**config.mk**
```make
export PLATFORM = ihp-sg13g2
export DESIGN_NAME = ddr_line_axi
export DESIGN_NICKNAME = d
export VERILOG_FILES = /design/src/rtl/ddr_axi_pkg.sv /design/src/rtl/ddr_line_axi_wr.sv /design/src/rtl/ddr_line_axi.sv
export SDC_FILE = /design/constraint.sdc
export NUM_CORES = 1
export LEC_CHECK = 0
export BUFFER_PORTS_ARGS = -buffer_cell sg13g2_buf_2
export CAP_MARGIN = 25
export CORE_ASPECT_RATIO = 0.7
export CORE_MARGIN = 20
export CORE_UTILIZATION = 36
export CTS_CLUSTER_DIAMETER = 40
export DETAILED_ROUTE_END_ITERATION = 8
export PLACE_DENSITY = 0.66
export SYNTH_ARGS = -nofsm -noshare
export SYNTH_HDL_FRONTEND = slang
export SYNTH_SLANG_ARGS = --single-unit
```
**constraint.sdc**
```tcl
create_clock -name clk -period 1.9 [get_ports clk]
set_clock_uncertainty 0.1 [all_clocks]
set_input_delay 0.38 -clock clk [delete_from_list [all_inputs] [get_ports clk]]
set_output_delay 0.38 -clock clk [all_outputs]
set_load 0.02 [all_outputs]
```
**src/rtl/ddr_axi_pkg.sv**
```systemverilog
// Shared types and AXI encodings for the cache-line DRAM master.
package ddr_axi_pkg;
  localparam int unsigned LINE_BYTES     = 16;
  localparam int unsigned LINE_LSB       = $clog2(LINE_BYTES);
  localparam logic [2:0]  AXI_SIZE_LINE  = 3'b100;
  localparam logic [1:0]  AXI_BURST_INCR = 2'b01;
  localparam logic [3:0]  AXI_CACHE_DEF  = 4'b0011;
  localparam logic [1:0]  AXI_RESP_OKAY  = 2'b00;

  typedef enum logic [1:0] {W_IDLE, W_SEND, W_RESP} wr_state_t;
  typedef enum logic [1:0] {R_IDLE, R_ADDR, R_DATA, R_HOLD} rd_state_t;
endpackage

```
**src/rtl/ddr_line_axi_wr.sv**
```systemverilog
// Write engine: one 128-bit line per single-beat AXI4 write burst.
module ddr_line_axi_wr
  import ddr_axi_pkg::*;
#(
  parameter int unsigned ADDR_W = 27,
  parameter int unsigned DATA_W = 128
) (
  input  logic                   clk,
  input  logic                   rst_n,
  input  logic [DATA_W-1:0]      wr_data,
  input  logic [ADDR_W-1:0]      wr_addr,
  input  logic                   wr_valid,
  output logic                   wr_ready,
  output logic [ADDR_W-1:0]      M_AXI_AWADDR,
  output logic [7:0]             M_AXI_AWLEN,
  output logic [2:0]             M_AXI_AWSIZE,
  output logic [1:0]             M_AXI_AWBURST,
  output logic                   M_AXI_AWLOCK,
  output logic [3:0]             M_AXI_AWCACHE,
  output logic [2:0]             M_AXI_AWPROT,
  output logic [3:0]             M_AXI_AWQOS,
  output logic                   M_AXI_AWVALID,
  input  logic                   M_AXI_AWREADY,
  output logic [DATA_W-1:0]      M_AXI_WDATA,
  output logic [DATA_W/8-1:0]    M_AXI_WSTRB,
  output logic                   M_AXI_WLAST,
  output logic                   M_AXI_WVALID,
  input  logic                   M_AXI_WREADY,
  input  logic [1:0]             M_AXI_BRESP,
  input  logic                   M_AXI_BVALID,
  output logic                   M_AXI_BREADY,
  output logic                   wr_busy_nxt,
  output logic [ADDR_W-LINE_LSB-1:0] wr_line_nxt,
  output logic                   b_err
);
  wr_state_t         state_q, state_d;
  logic [ADDR_W-1:0] addr_q, addr_d;
  logic [DATA_W-1:0] data_q, data_d;
  logic              awvalid_q, awvalid_d, wvalid_q, wvalid_d, bready_q, bready_d;
  logic              aw_done, w_done;
  logic              unused_lsb;

  assign unused_lsb = ^wr_addr[LINE_LSB-1:0];

  always_ff @(posedge clk or negedge rst_n) begin
    if (!rst_n) begin
      state_q   <= W_IDLE;
      addr_q    <= '0;
      data_q    <= '0;
      awvalid_q <= 1'b0;
      wvalid_q  <= 1'b0;
      bready_q  <= 1'b0;
    end else begin
      state_q   <= state_d;
      addr_q    <= addr_d;
      data_q    <= data_d;
      awvalid_q <= awvalid_d;
      wvalid_q  <= wvalid_d;
      bready_q  <= bready_d;
    end
  end

  always_comb begin
    state_d   = state_q;
    addr_d    = addr_q;
    data_d    = data_q;
    awvalid_d = awvalid_q;
    wvalid_d  = wvalid_q;
    bready_d  = bready_q;
    b_err     = 1'b0;
    // A channel counts as done once its valid has already dropped or it handshakes now.
    aw_done   = !awvalid_q || M_AXI_AWREADY;
    w_done    = !wvalid_q || M_AXI_WREADY;
    unique case (state_q)
      W_IDLE: if (wr_valid) begin
        addr_d    = {wr_addr[ADDR_W-1:LINE_LSB], {LINE_LSB{1'b0}}};
        data_d    = wr_data;
        awvalid_d = 1'b1;
        wvalid_d  = 1'b1;
        state_d   = W_SEND;
      end
      W_SEND: begin
        if (M_AXI_AWREADY) awvalid_d = 1'b0;
        if (M_AXI_WREADY)  wvalid_d  = 1'b0;
        if (aw_done && w_done) begin
          bready_d = 1'b1;
          state_d  = W_RESP;
        end
      end
      W_RESP: if (M_AXI_BVALID) begin
        bready_d = 1'b0;
        b_err    = (M_AXI_BRESP != AXI_RESP_OKAY);
        state_d  = W_IDLE;
      end
      default: state_d = W_IDLE;
    endcase
  end

  // Next-state view lets the read engine register ARVALID without a cycle of lag.
  assign wr_busy_nxt = (state_d != W_IDLE);
  assign wr_line_nxt = addr_d[ADDR_W-1:LINE_LSB];
  assign wr_ready    = (state_q == W_IDLE);

  assign M_AXI_AWADDR  = addr_q;
  assign M_AXI_AWLEN   = 8'd0;
  assign M_AXI_AWSIZE  = AXI_SIZE_LINE;
  assign M_AXI_AWBURST = AXI_BURST_INCR;
  assign M_AXI_AWLOCK  = 1'b0;
  assign M_AXI_AWCACHE = AXI_CACHE_DEF;
  assign M_AXI_AWPROT  = 3'd0;
  assign M_AXI_AWQOS   = 4'd0;
  assign M_AXI_AWVALID = awvalid_q;
  assign M_AXI_WDATA   = data_q;
  assign M_AXI_WSTRB   = '1;
  assign M_AXI_WLAST   = 1'b1;
  assign M_AXI_WVALID  = wvalid_q;
  assign M_AXI_BREADY  = bready_q;
endmodule

```
**src/rtl/ddr_line_axi.sv**
```systemverilog
// Cache-line DRAM master: line write-backs and fills as single-beat AXI4 bursts.
module ddr_line_axi
  import ddr_axi_pkg::*;
#(
  parameter int unsigned ADDR_W = 27,
  parameter int unsigned DATA_W = 128
) (
  input  logic                clk,
  input  logic                rst_n,
  input  logic [DATA_W-1:0]   wr_data,
  input  logic [ADDR_W-1:0]   wr_addr,
  input  logic                wr_valid,
  output logic                wr_ready,
  input  logic [ADDR_W-1:0]   rd_addr,
  input  logic                rd_avalid,
  output logic                rd_aready,
  output logic [DATA_W-1:0]   rd_data,
  output logic                rd_valid,
  input  logic                rd_dready,
  output logic                axi_err,
  output logic [ADDR_W-1:0]   M_AXI_AWADDR,
  output logic [7:0]          M_AXI_AWLEN,
  output logic [2:0]          M_AXI_AWSIZE,
  output logic [1:0]          M_AXI_AWBURST,
  output logic                M_AXI_AWLOCK,
  output logic [3:0]          M_AXI_AWCACHE,
  output logic [2:0]          M_AXI_AWPROT,
  output logic [3:0]          M_AXI_AWQOS,
  output logic                M_AXI_AWVALID,
  input  logic                M_AXI_AWREADY,
  output logic [DATA_W-1:0]   M_AXI_WDATA,
  output logic [DATA_W/8-1:0] M_AXI_WSTRB,
  output logic                M_AXI_WLAST,
  output logic                M_AXI_WVALID,
  input  logic                M_AXI_WREADY,
  input  logic [1:0]          M_AXI_BRESP,
  input  logic                M_AXI_BVALID,
  output logic                M_AXI_BREADY,
  output logic [ADDR_W-1:0]   M_AXI_ARADDR,
  output logic [7:0]          M_AXI_ARLEN,
  output logic [2:0]          M_AXI_ARSIZE,
  output logic [1:0]          M_AXI_ARBURST,
  output logic                M_AXI_ARLOCK,
  output logic [3:0]          M_AXI_ARCACHE,
  output logic [2:0]          M_AXI_ARPROT,
  output logic [3:0]          M_AXI_ARQOS,
  output logic                M_AXI_ARVALID,
  input  logic                M_AXI_ARREADY,
  input  logic [DATA_W-1:0]   M_AXI_RDATA,
  input  logic [1:0]          M_AXI_RRESP,
  input  logic                M_AXI_RLAST,
  input  logic                M_AXI_RVALID,
  output logic                M_AXI_RREADY
);
  rd_state_t                 state_q, state_d;
  logic [ADDR_W-1:0]         addr_q, addr_d;
  logic [DATA_W-1:0]         rdata_q, rdata_d;
  logic                      arvalid_q, arvalid_d, rready_q, rready_d;
  logic                      rvalid_q, rvalid_d, err_q, err_d;
  logic                      wr_busy_nxt, b_err;
  logic [ADDR_W-LINE_LSB-1:0] wr_line_nxt;
  logic                      unused_lsb;

  assign unused_lsb = ^rd_addr[LINE_LSB-1:0];

  ddr_line_axi_wr #(.ADDR_W(ADDR_W), .DATA_W(DATA_W)) u_wr (
    .clk(clk), .rst_n(rst_n),
    .wr_data(wr_data), .wr_addr(wr_addr), .wr_valid(wr_valid), .wr_ready(wr_ready),
    .M_AXI_AWADDR(M_AXI_AWADDR), .M_AXI_AWLEN(M_AXI_AWLEN), .M_AXI_AWSIZE(M_AXI_AWSIZE),
    .M_AXI_AWBURST(M_AXI_AWBURST), .M_AXI_AWLOCK(M_AXI_AWLOCK), .M_AXI_AWCACHE(M_AXI_AWCACHE),
    .M_AXI_AWPROT(M_AXI_AWPROT), .M_AXI_AWQOS(M_AXI_AWQOS), .M_AXI_AWVALID(M_AXI_AWVALID),
    .M_AXI_AWREADY(M_AXI_AWREADY), .M_AXI_WDATA(M_AXI_WDATA), .M_AXI_WSTRB(M_AXI_WSTRB),
    .M_AXI_WLAST(M_AXI_WLAST), .M_AXI_WVALID(M_AXI_WVALID), .M_AXI_WREADY(M_AXI_WREADY),
    .M_AXI_BRESP(M_AXI_BRESP), .M_AXI_BVALID(M_AXI_BVALID), .M_AXI_BREADY(M_AXI_BREADY),
    .wr_busy_nxt(wr_busy_nxt), .wr_line_nxt(wr_line_nxt), .b_err(b_err)
  );

  always_ff @(posedge clk or negedge rst_n) begin
    if (!rst_n) begin
      state_q   <= R_IDLE;
      addr_q    <= '0;
      rdata_q   <= '0;
      arvalid_q <= 1'b0;
      rready_q  <= 1'b0;
      rvalid_q  <= 1'b0;
      err_q     <= 1'b0;
    end else begin
      state_q   <= state_d;
      addr_q    <= addr_d;
      rdata_q   <= rdata_d;
      arvalid_q <= arvalid_d;
      rready_q  <= rready_d;
      rvalid_q  <= rvalid_d;
      err_q     <= err_d;
    end
  end

  always_comb begin
    state_d   = state_q;
    addr_d    = addr_q;
    rdata_d   = rdata_q;
    arvalid_d = arvalid_q;
    rready_d  = rready_q;
    rvalid_d  = rvalid_q;
    err_d     = err_q | b_err;
    unique case (state_q)
      R_IDLE: if (rd_avalid) begin
        addr_d  = {rd_addr[ADDR_W-1:LINE_LSB], {LINE_LSB{1'b0}}};
        state_d = R_ADDR;
      end
      R_ADDR: if (arvalid_q && M_AXI_ARREADY) begin
        arvalid_d = 1'b0;
        rready_d  = 1'b1;
        state_d   = R_DATA;
      end
      R_DATA: if (M_AXI_RVALID) begin
        rdata_d  = M_AXI_RDATA;
        rready_d = 1'b0;
        rvalid_d = 1'b1;
        if (M_AXI_RRESP != AXI_RESP_OKAY || !M_AXI_RLAST) err_d = 1'b1;
        state_d  = R_HOLD;
      end
      R_HOLD: if (rd_dready) begin
        rvalid_d = 1'b0;
        state_d  = R_IDLE;
      end
      default: state_d = R_IDLE;
    endcase
    // ARVALID only rises when the line is clear next cycle; once up it stays until ARREADY.
    if (state_d == R_ADDR && !arvalid_q)
      arvalid_d = !(wr_busy_nxt && (wr_line_nxt == addr_d[ADDR_W-1:LINE_LSB]));
  end

  assign rd_aready = (state_q == R_IDLE);
  assign rd_data   = rdata_q;
  assign rd_valid  = rvalid_q;
  assign axi_err   = err_q;

  assign M_AXI_ARADDR  = addr_q;
  assign M_AXI_ARLEN   = 8'd0;
  assign M_AXI_ARSIZE  = AXI_SIZE_LINE;
  assign M_AXI_ARBURST = AXI_BURST_INCR;
  assign M_AXI_ARLOCK  = 1'b0;
  assign M_AXI_ARCACHE = AXI_CACHE_DEF;
  assign M_AXI_ARPROT  = 3'd0;
  assign M_AXI_ARQOS   = 4'd0;
  assign M_AXI_ARVALID = arvalid_q;
  assign M_AXI_RREADY  = rready_q;
endmodule

```
## After elaboration in Yosys (flattened, before gate mapping)

Cells that the tools add are included.
W data, S select, Z words.

| cells by class | value |
|---|---|
| reduce and logical (&&, ||, !) cells | 31 |
| equality and inequality tests | 15 |
| muxes and demuxes | 35 |
| bitwise operators | 1 |

Operators with widths:

| operator | count |
|---|---|
| $mux W27 | 4 |
| $eq A23 B23 Y1 | 1 |
| $reduce_bool A2 Y1 | 9 |
| $mux W1 | 17 |
| $reduce_and A3 Y1 | 5 |
| $mux W2 | 7 |
| $ne A2 B2 Y1 const B | 7 |
| $pmux W1 S2 | 5 |
| $pmux W2 S4 | 1 |
| $eq A2 B1 Y1 const B | 3 |
| $eq A2 B2 Y1 const B | 3 |
| $pmux W2 S3 | 1 |
| $reduce_and A2 Y1 | 3 |
| $logic_not A1 Y1 | 5 |
| $logic_and A1 B1 Y1 | 4 |
| $logic_not A2 Y1 | 2 |
| $logic_or A1 B1 Y1 | 3 |
| $ne A2 B1 Y1 const B | 1 |
| $or A1 B1 Y1 | 1 |

| word-level totals | value |
|---|---|
| logic and storage cells | 95 |
| flip-flop bits (word level) | 313 |
| input bits | 325 |

## Longest topological paths before layout

Gate-level depths: netlist of run 1.

| logic depth | value |
|---|---|
| depth in word-level cells | 9 |
| mapped depth | 10 |

## By module

From an unflattened synthesis of run 1, not the netlist that was laid out.

| unflattened totals | value |
|---|---|
| cell total of the unflattened synthesis | 904 |
| area, all modules | 23770.2 µm² |

By module, submodules not included:

| module | cells an instance | instances | area an instance (µm²) |
|---|---|---|---|
| ddr_line_axi | 507 | 1 | 12272.4 |
| ddr_line_axi_wr | 397 | 1 | 11497.9 |

## Worst setup path after synthesis of run 1

OpenSTA, ideal clock, no wires.

| path | value |
|---|---|
| kind | flip-flop to flip-flop |
| from | register u_wr.state_q[0] |
| to | register arvalid_q, in the netlist M_AXI_ARVALID |
| required time | 1.674 ns |
| cell stages (with the launch flop) | 11 |
| buffers on the path | 3 |
| clock period less this slack | 1.459 ns |
| setup slack | 0.441 ns |
| arrival | 1.232 ns |
| setup time | 0.126 ns |
| cell sequence | dfrbpq_1 buf_16 nor2_2 nand2_2 buf_8 buf_16 mux2_2 xnor2_1 nand4_1 nor4_2 a21oi_1 |

| on the way | value |
|---|---|
| word-level cells in the longest chain between the ends | 6 |
| elaborated cells between the ends (all ways) | 13 |
| those cells by class | eq/ne (3); mux (6); reduce/logical (4) |

Ends and longest elaborated chain:

| item | line | RTL |
|---|---|---|
| start: declaration | ddr_line_axi_wr.sv:36 | `wr_state_t state_q, state_d;` |
| start signal: assignment | ddr_line_axi_wr.sv:54 | `state_q <= state_d;` |
| $logic_not A2 Y1 | -- |  |
| net wr_ready | ddr_line_axi.sv:13 | `output logic wr_ready,` |
| $mux W27 | ddr_line_axi_wr.sv:74 | `unique case (state_q)` |
| net u_wr.addr_d[16] | ddr_line_axi_wr.sv:37 | `logic [ADDR_W-1:0] addr_q, addr_d;` |
| $eq A23 B23 Y1 | ddr_line_axi.sv:131 | `arvalid_d = !(wr_busy_nxt && (wr_line_nxt == addr_d[ADDR_W-1:LINE_LSB]));` |
| $logic_and A1 B1 Y1 | ddr_line_axi.sv:131 |  |
| $logic_not A1 Y1 | ddr_line_axi.sv:131 |  |
| $mux W1 | ddr_line_axi.sv:130 | `if (state_d == R_ADDR && !arvalid_q)` |
| end signal: assignment | ddr_line_axi.sv:91 | `arvalid_q <= arvalid_d;` |
| end: declaration | ddr_line_axi.sv:58 | `logic arvalid_q, arvalid_d, rready_q, rready_d;` |

The timed path passes the listed nets, and every way through them passes these cells.
A chain may end at the register's enable or synchronous reset.

## Final worst setup path of run 1

| path | value |
|---|---|
| from | register u_wr.state_q[0] |
| to | register arvalid_q, in the netlist M_AXI_ARVALID |

| on the way | value |
|---|---|
| word-level cells in the longest chain between the ends | 6 |
| elaborated cells between the ends (all ways) | 13 |
| those cells by class | eq/ne (3); mux (6); reduce/logical (4) |

Ends and longest elaborated chain:

| item | line |
|---|---|
| $logic_not A2 Y1 | ddr_line_axi_wr.sv:74 |
| $mux W27 | ddr_line_axi_wr.sv:74 |
| net u_wr.addr_d[12] | ddr_line_axi_wr.sv:37 |
| $eq A23 B23 Y1 | ddr_line_axi.sv:131 |
| $logic_and A1 B1 Y1 | ddr_line_axi.sv:131 |
| $logic_not A1 Y1 | ddr_line_axi.sv:131 |
| $mux W1 | ddr_line_axi.sv:130 |

The timed path passes the listed nets, and every way through them passes these cells.

==> flow_metrics.tcl, run 1 <==
set metrics [dict create \
    multiInputGateArea_um2 6400 \
    drc 0 \
    finalSetupViolations 0 \
    final_cell_area_um2 32500 \
    taps 0 \
    muxShareOfSynthArea_pct 24.1 \
    dpl.hpwl_um 52200 \
    p_per_area_nw_per_um2 975 \
    wire_per_inst_um 38.2 \
    numCtsBuffers 62 \
    io_buffer_count 627 \
    fin_nets 1910 \
    crit_path_top_delay_cell "nand2_2" \
    initialDrtViolationCount 308 \
    cts_hold_buffers 0 \
    p_leak_nw 2180 \
    worstPathArrival_ns 1.66 \
    ys_seq_area_share_pct 66.9 \
    synth_comb_area_leader "multiplexers" \
    use_metal3_pct 16.4 \
    path_max_fanout 8 \
    maxSlewViolCount 0 \
    finalSetupTns_ns 0 \
    timing.hold.ws_ns 0.194 \
    coreArea_um2 62600 \
    tightest_slew_ns 0.245 \
    grt_pass1_wl_um 85100 \
    final_common_cell "buf_2" \
    yosysTopAreaCellShare_pct 66.9 \
    metal2_usage_pct 19.7 \
    cts_setup_buffers 0 \
    synth_xor_area_share_pct 1.46 \
    ys_top_cells_by_area "dfrbpq_1 67%, mux2_1 22%, buf_1 2.8%" \
    outcome "finished, final reports clean" \
    final_cell_mix "656 x buf_2, 313 x dfrbpq_1, 279 x mux2_1, 80 x buf_1, 70 x buf_16" \
    antenna_cells 0 \
    cts_tree "built" \
    place_area_um2 29000 \
    synth_top_cell_by_area "dfrbpq_1" \
    grt_busiest_layer "Metal2" \
    synthSimpleGateAreaFrac_pct 1.58 \
    ys_dominant_reg_cell "dfrbpq_1" \
    grt_pass1_vias 10100 \
    drt_wl_total_um 61900 \
    drv_cap 0 \
    synthesis.instances 816 \
    finalCriticalPeriod_ns 1.62 \
    gr-total-overflow 0 \
    crit_path_end_kind "register" \
    die_y_um 251 \
    htreeDepth 3 \
    cts_sinks 313 \
    slowest_delay_ns 0.21 \
    yosysUniqueCellTypes 30 \
    dieArea_um2 85800 \
    required_ns 1.94 \
    vias 8763 \
    syn_area_per_cell_um2 28.1 \
    num_rows 55 \
    grt_use_total_pct 8.94 \
    ant_nets 0 \
    critPathKind "register to register" \
    synth-compound-area-share_pct 0.815 \
    initial_core_util_pct 36.6 \
    synth_seq_cells 313 \
    antenna_found_initial 0 \
    fin_crit_sh_pct 85.1 \
    routed_via_density 5.41 \
    hold_viol 0 \
    netlist_area_um2 22900 \
    slew_headroom_pct 90.2 \
    drv_fanout 0 \
    rsz0062_at_grt "no" \
    area_growth_pct 41.8 \
    clk_latency_ns 0.27 \
    post_cts_resized 0 \
    pin_count 711 \
    grt_start_max_net_pins 9 \
    cp-start-kind "register" \
    path_clk_slew_ns 0.02 \
    fillers 3284 \
    cts.path.max_buffers 3 \
    clock.fmax_mhz 619 \
    path_cells "nor2_2, nand2_2, buf_2, mux2_2, xnor2_1, nand4_1, nor4_2, a21oi_1" \
    clock-root-buffer "buf_16" \
    die_w_um 342 \
    ys_warn_count 1 \
    holdCritPathClass "primary input to register" \
    firstDrtPassIters 4 \
    grtUsagemetal4_pct 0 \
    layout-drive-gt1-share_pct 48.6 \
    vdd_drop_max_mv 13.0 \
    routabilityCongestion 0.640 \
    r2r_slack_ns 0.28 \
    regArea_um2 15300 \
]
-- path summary, 6_finish.rpt --
check	to	cells past startpoint	from
max reg2reg	M_AXI_ARVALID	8	u_wr.state_q[0]
min	rd_data[19]	2	M_AXI_RDATA[19]
min in group asynchronous	u_wr.M_AXI_WDATA[8]	2	rst_n
max in group asynchronous	u_wr.M_AXI_WDATA[103]	3	rst_n
max	M_AXI_ARVALID	8	u_wr.state_q[0]
min reg2reg	u_wr.M_AXI_WDATA[111]	1	u_wr.M_AXI_WDATA[111]
-- per-stage QoR --
stage	setup slack, ns	power (mW)	instances	util, %
after floorplan	0.441	19.9	889	-
after detailed placement	0.0952	23.9	1521	46.4
after global placement	0.0954	23.8	1521	46.4
final	0.284	31.7	1620	51.9
after CTS	0.265	31.8	1620	51.9
after global routing	0.127	32.8	1620	51.9
-- critical path: cells and delay by family, from the launching register on --
family / cells / cell delay [ns]
flops: 1 / 0.18
simple gates: 4 / 0.64
xor+xnor: 1 / 0.10
buf+inv: 1 / 0.20
mux: 1 / 0.17
compound gates: 1 / 0.08
-- final cells by class --
class / instances / area share [%]
repair buffers: 745 / 20.7
multi-input cells: 382 / 19.7
clock inverters: 25 / 0.575
clock buffers: 74 / 10.1
inverters: 6 / 0.101
tie cells: 75 / 1.68
flip-flops and latches: 313 / 47.2
-- metal layers --
metal | wire length (µm) | up-vias | share of wire, %
Metal5 | 0 | - | 0
Metal4 | 345 | 0 | 0.56
Metal3 | 30900 | 52 | 50
Metal2 | 30600 | 4189 | 49
Metal1 | - | 4522 | -
-- cell families after synthesis --
family | count (synthesis)
other | 2
XOR/XNOR | 23
multiplexers | 302
buffers and inverters | 119
AO/OA/AOI/OAI | 20
flip-flops | 313
AND/OR/NAND/NOR | 37
-- sequential cells by signal, indices dropped and copies added, names as in the netlist --
name,cells
u_wr.state_q,2
state_q,2
M_AXI_ARADDR,23
u_wr.M_AXI_WVALID,1
axi_err,1
rd_data,128
u_wr.M_AXI_WDATA,128
M_AXI_ARVALID,1
u_wr.M_AXI_AWADDR,23
u_wr.M_AXI_BREADY,1
rd_valid,1
M_AXI_RREADY,1
u_wr.M_AXI_AWVALID,1
-- cell usage after synthesis (2+ instances only) --
cell and n:
mux2_2 23, nand4_1 6, buf_1 88, nor4_2 2
xor2_1 2, o21ai_1 11, xnor2_1 21, nor2_2 2
nand2_1 8, mux2_1 279, buf_8 3, buf_2 15
dfrbpq_1 313, inv_1 6, buf_16 6, a21oi_1 6
a22oi_1 3, nor2_1 9, nand2_2 2
-- where the power goes --
group	internal (mW)	total (mW)	switching [mW]
combinational	4.42	9.18	4.76
clock	5.56	7.91	2.34
sequential	13.5	14.6	1.13
total	23.4	31.7	8.23
(Power assumes the default switching activity.)
==> run 2, diff against run 1 <==
Clock period 1.9 ns to 1.5 ns, I/O delays scaled along.
==> run 2 against run 1 <==
Effect of this change:
- highest routed layer is now Metal5
- register-to-register slack worse by 0.26 ns
- cell area is 1.4% higher
- die area stayed put
- critical path type unchanged
- routed wire length hardly changed
==> flow_metrics.tcl, run 2 (synthesis results as in run 1) <==
set metrics [dict create \
    final_core_util_pct 52.7 \
    switching_share_pct 25.8 \
    cts_sinks 313 \
    clock.fmax_mhz 678 \
    initialDrtViolationCount 289 \
    holdCritPathClass "primary input to register" \
    clk_latency_ns 0.27 \
    drc 0 \
    finalSetupViolations 0 \
    drv_cap 0 \
    vias 8723 \
    io_buffer_count 627 \
    layout-drive-gt1-share_pct 48.3 \
    timing.hold.ws_ns 0.113 \
    grtUsagemetal4_pct 0.0302 \
    grt_pass1_vias 10100 \
    power_frac_clock_pct 24.3 \
    multiInputGateArea_um2 6400 \
    pre_cts_slack_ns -0.125 \
    crit_path_end_kind "register" \
    final_cell_area_um2 33000 \
    grt_use_total_pct 9.01 \
    use_metal3_pct 16.4 \
    fin_crit_sh_pct 98.3 \
    final_cell_mix "656 x buf_2, 312 x dfrbpq_1, 279 x mux2_1, 91 x buf_1, 73 x buf_16" \
    grt_start_max_net_pins 9 \
    area_growth_pct 43.8 \
    p_switching_mw 10.4 \
    grt_busiest_layer "Metal2" \
    p_per_area_nw_per_um2 1220 \
    final_common_cell "buf_2" \
    hold_viol 0 \
    metal4_length_um 292 \
    drv_fanout 0 \
    metal2_usage_pct 19.9 \
    gr-total-overflow 0 \
    reg2reg_depth 10 \
    cts_tree "built" \
    outcome "finished, final reports clean" \
    num_rows 55 \
    metal2_length_um 30900 \
    fin_nets 1937 \
    path_clk_slew_ns 0.02 \
    coreArea_um2 62600 \
    cp-start-kind "register" \
    die_w_um 342 \
    wl_metal3_um 30700 \
    worstPathArrival_ns 1.52 \
    wire_per_inst_um 37.6 \
    routed_via_density 5.30 \
    vdd_drop_max_mv 13.0 \
    comb_power_share_pct 29.9 \
    holdPathStages 2 \
    tightest_slew_ns 0.245 \
    p_int_mw 29.9 \
    cpLargestDelayFamily "simple AND/OR/NAND/NOR gates" \
    crit_path_top_delay_cell "dfrbpq_1" \
    path_cells "nor2_2, nand2_2, buf_8, buf_16, buf_2, mux2_1, xnor2_1, nand4_1, nor4_2, a21oi_1" \
    drt_wl_total_um 61900 \
    seq_power_share_pct 45.9 \
    numCtsBuffers 59 \
    routabilityCongestion 0.642 \
    p_leak_nw 2160 \
    slowest_delay_ns 0.18 \
    antenna_found_initial 0 \
    dieArea_um2 85800 \
    ant_nets 0 \
    initial_core_util_pct 36.6 \
    cts.path.max_buffers 3 \
    taps 0 \
    cp_num_cells 10 \
    rsz0062_at_grt "yes" \
    firstDrtPassIters 4 \
    critPathKind "register to register" \
    die_y_um 251 \
    maxSlewViolCount 0 \
    pin_count 711 \
    required_ns 1.55 \
    cp_num_buf_inv 3 \
    antenna_cells 0 \
    fillers 3250 \
    finalCriticalPeriod_ns 1.48 \
    regArea_um2 15300 \
    grt_pass1_wl_um 85900 \
    htreeDepth 3 \
    path_max_fanout 8 \
    slew_headroom_pct 90.2 \
    clock-root-buffer "buf_16" \
    place_area_um2 29400 \
    setup_ws_ns 0.0249 \
    dpl.hpwl_um 52300 \
]
[run 2: changes by cell type in the layout (fill, tap and decap cells not counted)]
cell,change
dfrbpq_1,-1
buf_1,+11
dfrbpq_2,+1
inv_4,-1
inv_1,+7
buf_4,+5
buf_16,+3
inv_2,-9
buf_8,+9
[run 2: per-layer routing]
layer	vias to the layer above	part of all wire (%)
Metal1	4573	-
Metal3	37	50
Metal4	2	0.47
Metal2	4111	50
Metal5	-	0.0048
[run 2: worst paths after layout]
path                            startpoint       endpoint  slack (ns)
max                        u_wr.state_q[1]  M_AXI_ARVALID        0.02
min                        M_AXI_RDATA[13]    rd_data[13]        0.11
max reg2reg                u_wr.state_q[1]  M_AXI_ARVALID        0.02
min in group asynchronous            rst_n     rd_data[4]        0.19
max in group asynchronous            rst_n    rd_data[92]        0.59
min reg2reg                       rd_valid       rd_valid        0.21
[run 2: cell type report]
type	instances	area share, %
Sequential cell	313	46.5
Timing Repair Buffer	775	22.1
Multi-Input combinational cell	382	19.4
Clock buffer	72	9.71
Tie cell	75	1.65
Clock inverter	22	0.452
Inverter	6	0.0991
[run 2: power groups by stage]
stage | registers, mW | logic (mW) | clock network (mW)
6_report | 18.5 | 12.0 | 9.77
5_1_grt | 18.8 | 12.8 | 10.2
4_1_cts | 18.5 | 12.1 | 9.84
3_5_place_dp | 18.5 | 12.0 | 0
3_3_place_gp | 18.5 | 11.9 | 0
2_1_floorplan | 20.6 | 4.66 | 0
[run 2: timing repair]
item	4_1_cts	5_1_grt
resized for setup	4	4
hold buffers	0	0
setup endpoints to repair	1	14
setup buffers	16	1
pin swaps	10	3
[run 2: metrics by stage]
stage	power, mW	setup TNS [ns]	cells
detailed placement	30.5	-0.439	1537
global route	41.7	-0.143	1645
finish	40.2	0	1645
floorplan	25.3	0	889
CTS	40.4	-0.00998	1647
global placement	30.4	-0.301	1537
==> run 3, diff against run 2 <==
Settings changed: PLACE_DENSITY 0.66 to 0.71, TNS_END_PERCENT from default to 100.
==> run 3 against run 2 <==
Effect of this change:
- the run now ends with negative setup slack unresolved
- first-iteration DRC count decreased by 6.9%
- routed wire length shrank 0.11%
- fmax is 2.7% lower
- register-to-register slack worse by 0.04 ns
- global-route usage shrank 0.051 points
- via count up 0.78%
- clock power is 1% higher
- worst setup slack worse by 0.041 ns
- cell area fell by 0.39%
- non-clock buffer count fell by 6
- clock-buffer cell count rose by 3
- hold slack better by 0.0031 ns
==> flow_metrics.tcl, run 3 (synthesis results as in run 1) <==
set metrics [dict create \
    worstPathArrival_ns 1.56 \
    instances_no_fill 1636 \
    tightest_slew_ns 0.235 \
    cts_hold_buffers 0 \
    grt_pass1_vias 10100 \
    die_y_um 251 \
    vdd_drop_max_mv 47.0 \
    fin_crit_sh_pct 101 \
    path_max_fanout 4 \
    antenna_cells 0 \
    coreArea_um2 62600 \
    final_cell_mix "665 x buf_2, 313 x dfrbpq_1, 279 x mux2_1, 76 x buf_1, 70 x buf_16" \
    antenna_found_initial 0 \
    io_buffer_count 627 \
    vias 8791 \
    required_ns 1.55 \
    finalSetupViolations 1 \
    pre_cts_slack_ns -0.153 \
    place_inst 1542 \
    numCtsBuffers 61 \
    drc 0 \
    dpl.hpwl_um 52100 \
    fin_nets 1933 \
    ant_nets 0 \
    crit_path_end_kind "register" \
    violations "negative setup slack" \
    final_common_cell "buf_2" \
    cts_tree "built" \
    cts.path.max_buffers 3 \
    cp_num_buf_inv 2 \
    path_cells "nor2_2, nand2_2, buf_8, mux2_2, xnor2_1, nand4_1, buf_4, nor4_2, a21oi_1" \
    r2r_slack_ns -0.02 \
    dieArea_um2 85800 \
    clock.fmax_mhz 659 \
    grt_pass1_wl_um 85800 \
    wl_metal3_um 30900 \
    holdCritPathClass "primary input to register" \
    gr-total-overflow 0 \
    initialDrtViolationCount 269 \
    p_leak_nw 2180 \
    drv_fanout 0 \
    drv_cap 0 \
    maxSlewViolCount 0 \
    slew_headroom_pct 90.6 \
    hold_viol 0 \
    drt_wl_total_um 61900 \
    num_rows 55 \
    layout-drive-gt1-share_pct 49.4 \
    final_cell_area_um2 32800 \
    area_growth_pct 43.2 \
    clock-root-buffer "buf_16" \
    grt_use_total_pct 8.96 \
    die_w_um 342 \
    metal4_length_um 372 \
    slowest_delay_ns 0.20 \
    routed_via_density 5.37 \
    htreeDepth 3 \
    cp-start-kind "register" \
    p_per_area_nw_per_um2 1230 \
    setup_ws_ns -0.0164 \
    cpLargestDelayFamily "simple AND/OR/NAND/NOR gates" \
    crit_path_top_delay_cell "nand4_1" \
    finalCriticalPeriod_ns 1.52 \
    routabilityCongestion 0.648 \
    wire_per_inst_um 37.8 \
    firstDrtPassIters 4 \
    fillers 3212 \
    clk_latency_ns 0.27 \
    pin_count 711 \
    outcome "finished, violations left" \
    rsz0062_at_grt "yes" \
    initial_core_util_pct 36.6 \
    critPathKind "register to register" \
    taps 0 \
    grt_start_max_net_pins 9 \
    metal2_length_um 30500 \
    cts_sinks 313 \
    timing.hold.ws_ns 0.116 \
    path_clk_slew_ns 0.02 \
    place_area_um2 29400 \
]
run 3: cell count changes in the layout (fill, tap and decap cells not counted), sizes merged:
| cell | previous run | this run |
|---|---|---|
| buf | 847 | 844 |
| inv | 28 | 22 |
run 3: worst register-to-register path, stage delays in order (launching register included):
cell and delay [ns]:
dfrbpq_1 0.18, nor2_2 0.08, nand2_2 0.12, buf_8 0.12, mux2_2 0.15, xnor2_1 0.09, nand4_1 0.20, buf_4 0.13
nor4_2 0.14, a21oi_1 0.08
run 3: timing repair:
item	CTS	global route
resized for setup	1	2
setup buffers	3	0
gates cloned	0	0
pin swaps	6	2
endpoints found under the setup margin	1	17
run 3: per-layer routing:
layer / GRT usage (%) / part of all wire, %
Metal4: 0.106 / 0.60
Metal2: 19.7 / 49
Metal5: 0 / 0
Metal3: 16.3 / 50
run 3: per-stage QoR:
step	power [mW]	setup TNS, ns	util, %
global route	41.7	-0.147	52.5
global placement	30.2	-0.318	46.9
floorplan	25.3	0	-
finish	40.2	-0.0164	52.5
CTS	40.4	-0.0561	52.5
detailed placement	30.4	-0.498	46.9
run 3: worst paths after layout:
path                                  from                   end  depth (start not counted)
max                        u_wr.state_q[1]         M_AXI_ARVALID                          9
min                            wr_data[38]  u_wr.M_AXI_WDATA[38]                          2
min reg2reg                       rd_valid              rd_valid                          2
max reg2reg                u_wr.state_q[1]         M_AXI_ARVALID                          9
max in group asynchronous            rst_n          rd_data[100]                          4
min in group asynchronous            rst_n           rd_data[36]                          1
run 3: layout make-up:
| class | instances | area [µm²] | area share, % |
|---|---|---|---|
| Clock inverter | 16 | 125 | 0.381 |
| Clock buffer | 75 | 3270 | 9.97 |
| Multi-Input combinational cell | 382 | 6400 | 19.5 |
| Tie cell | 75 | 544 | 1.66 |
| Sequential cell | 313 | 15300 | 46.7 |
| Timing Repair Buffer | 769 | 7110 | 21.7 |
| Inverter | 6 | 32.7 | 0.0995 |
run 3: report_power, final:
| part | switching (mW) | internal (mW) |
|---|---|---|
| clock | 2.89 | 7.02 |
| sequential | 1.45 | 17.0 |
| combinational | 6.04 | 5.77 |
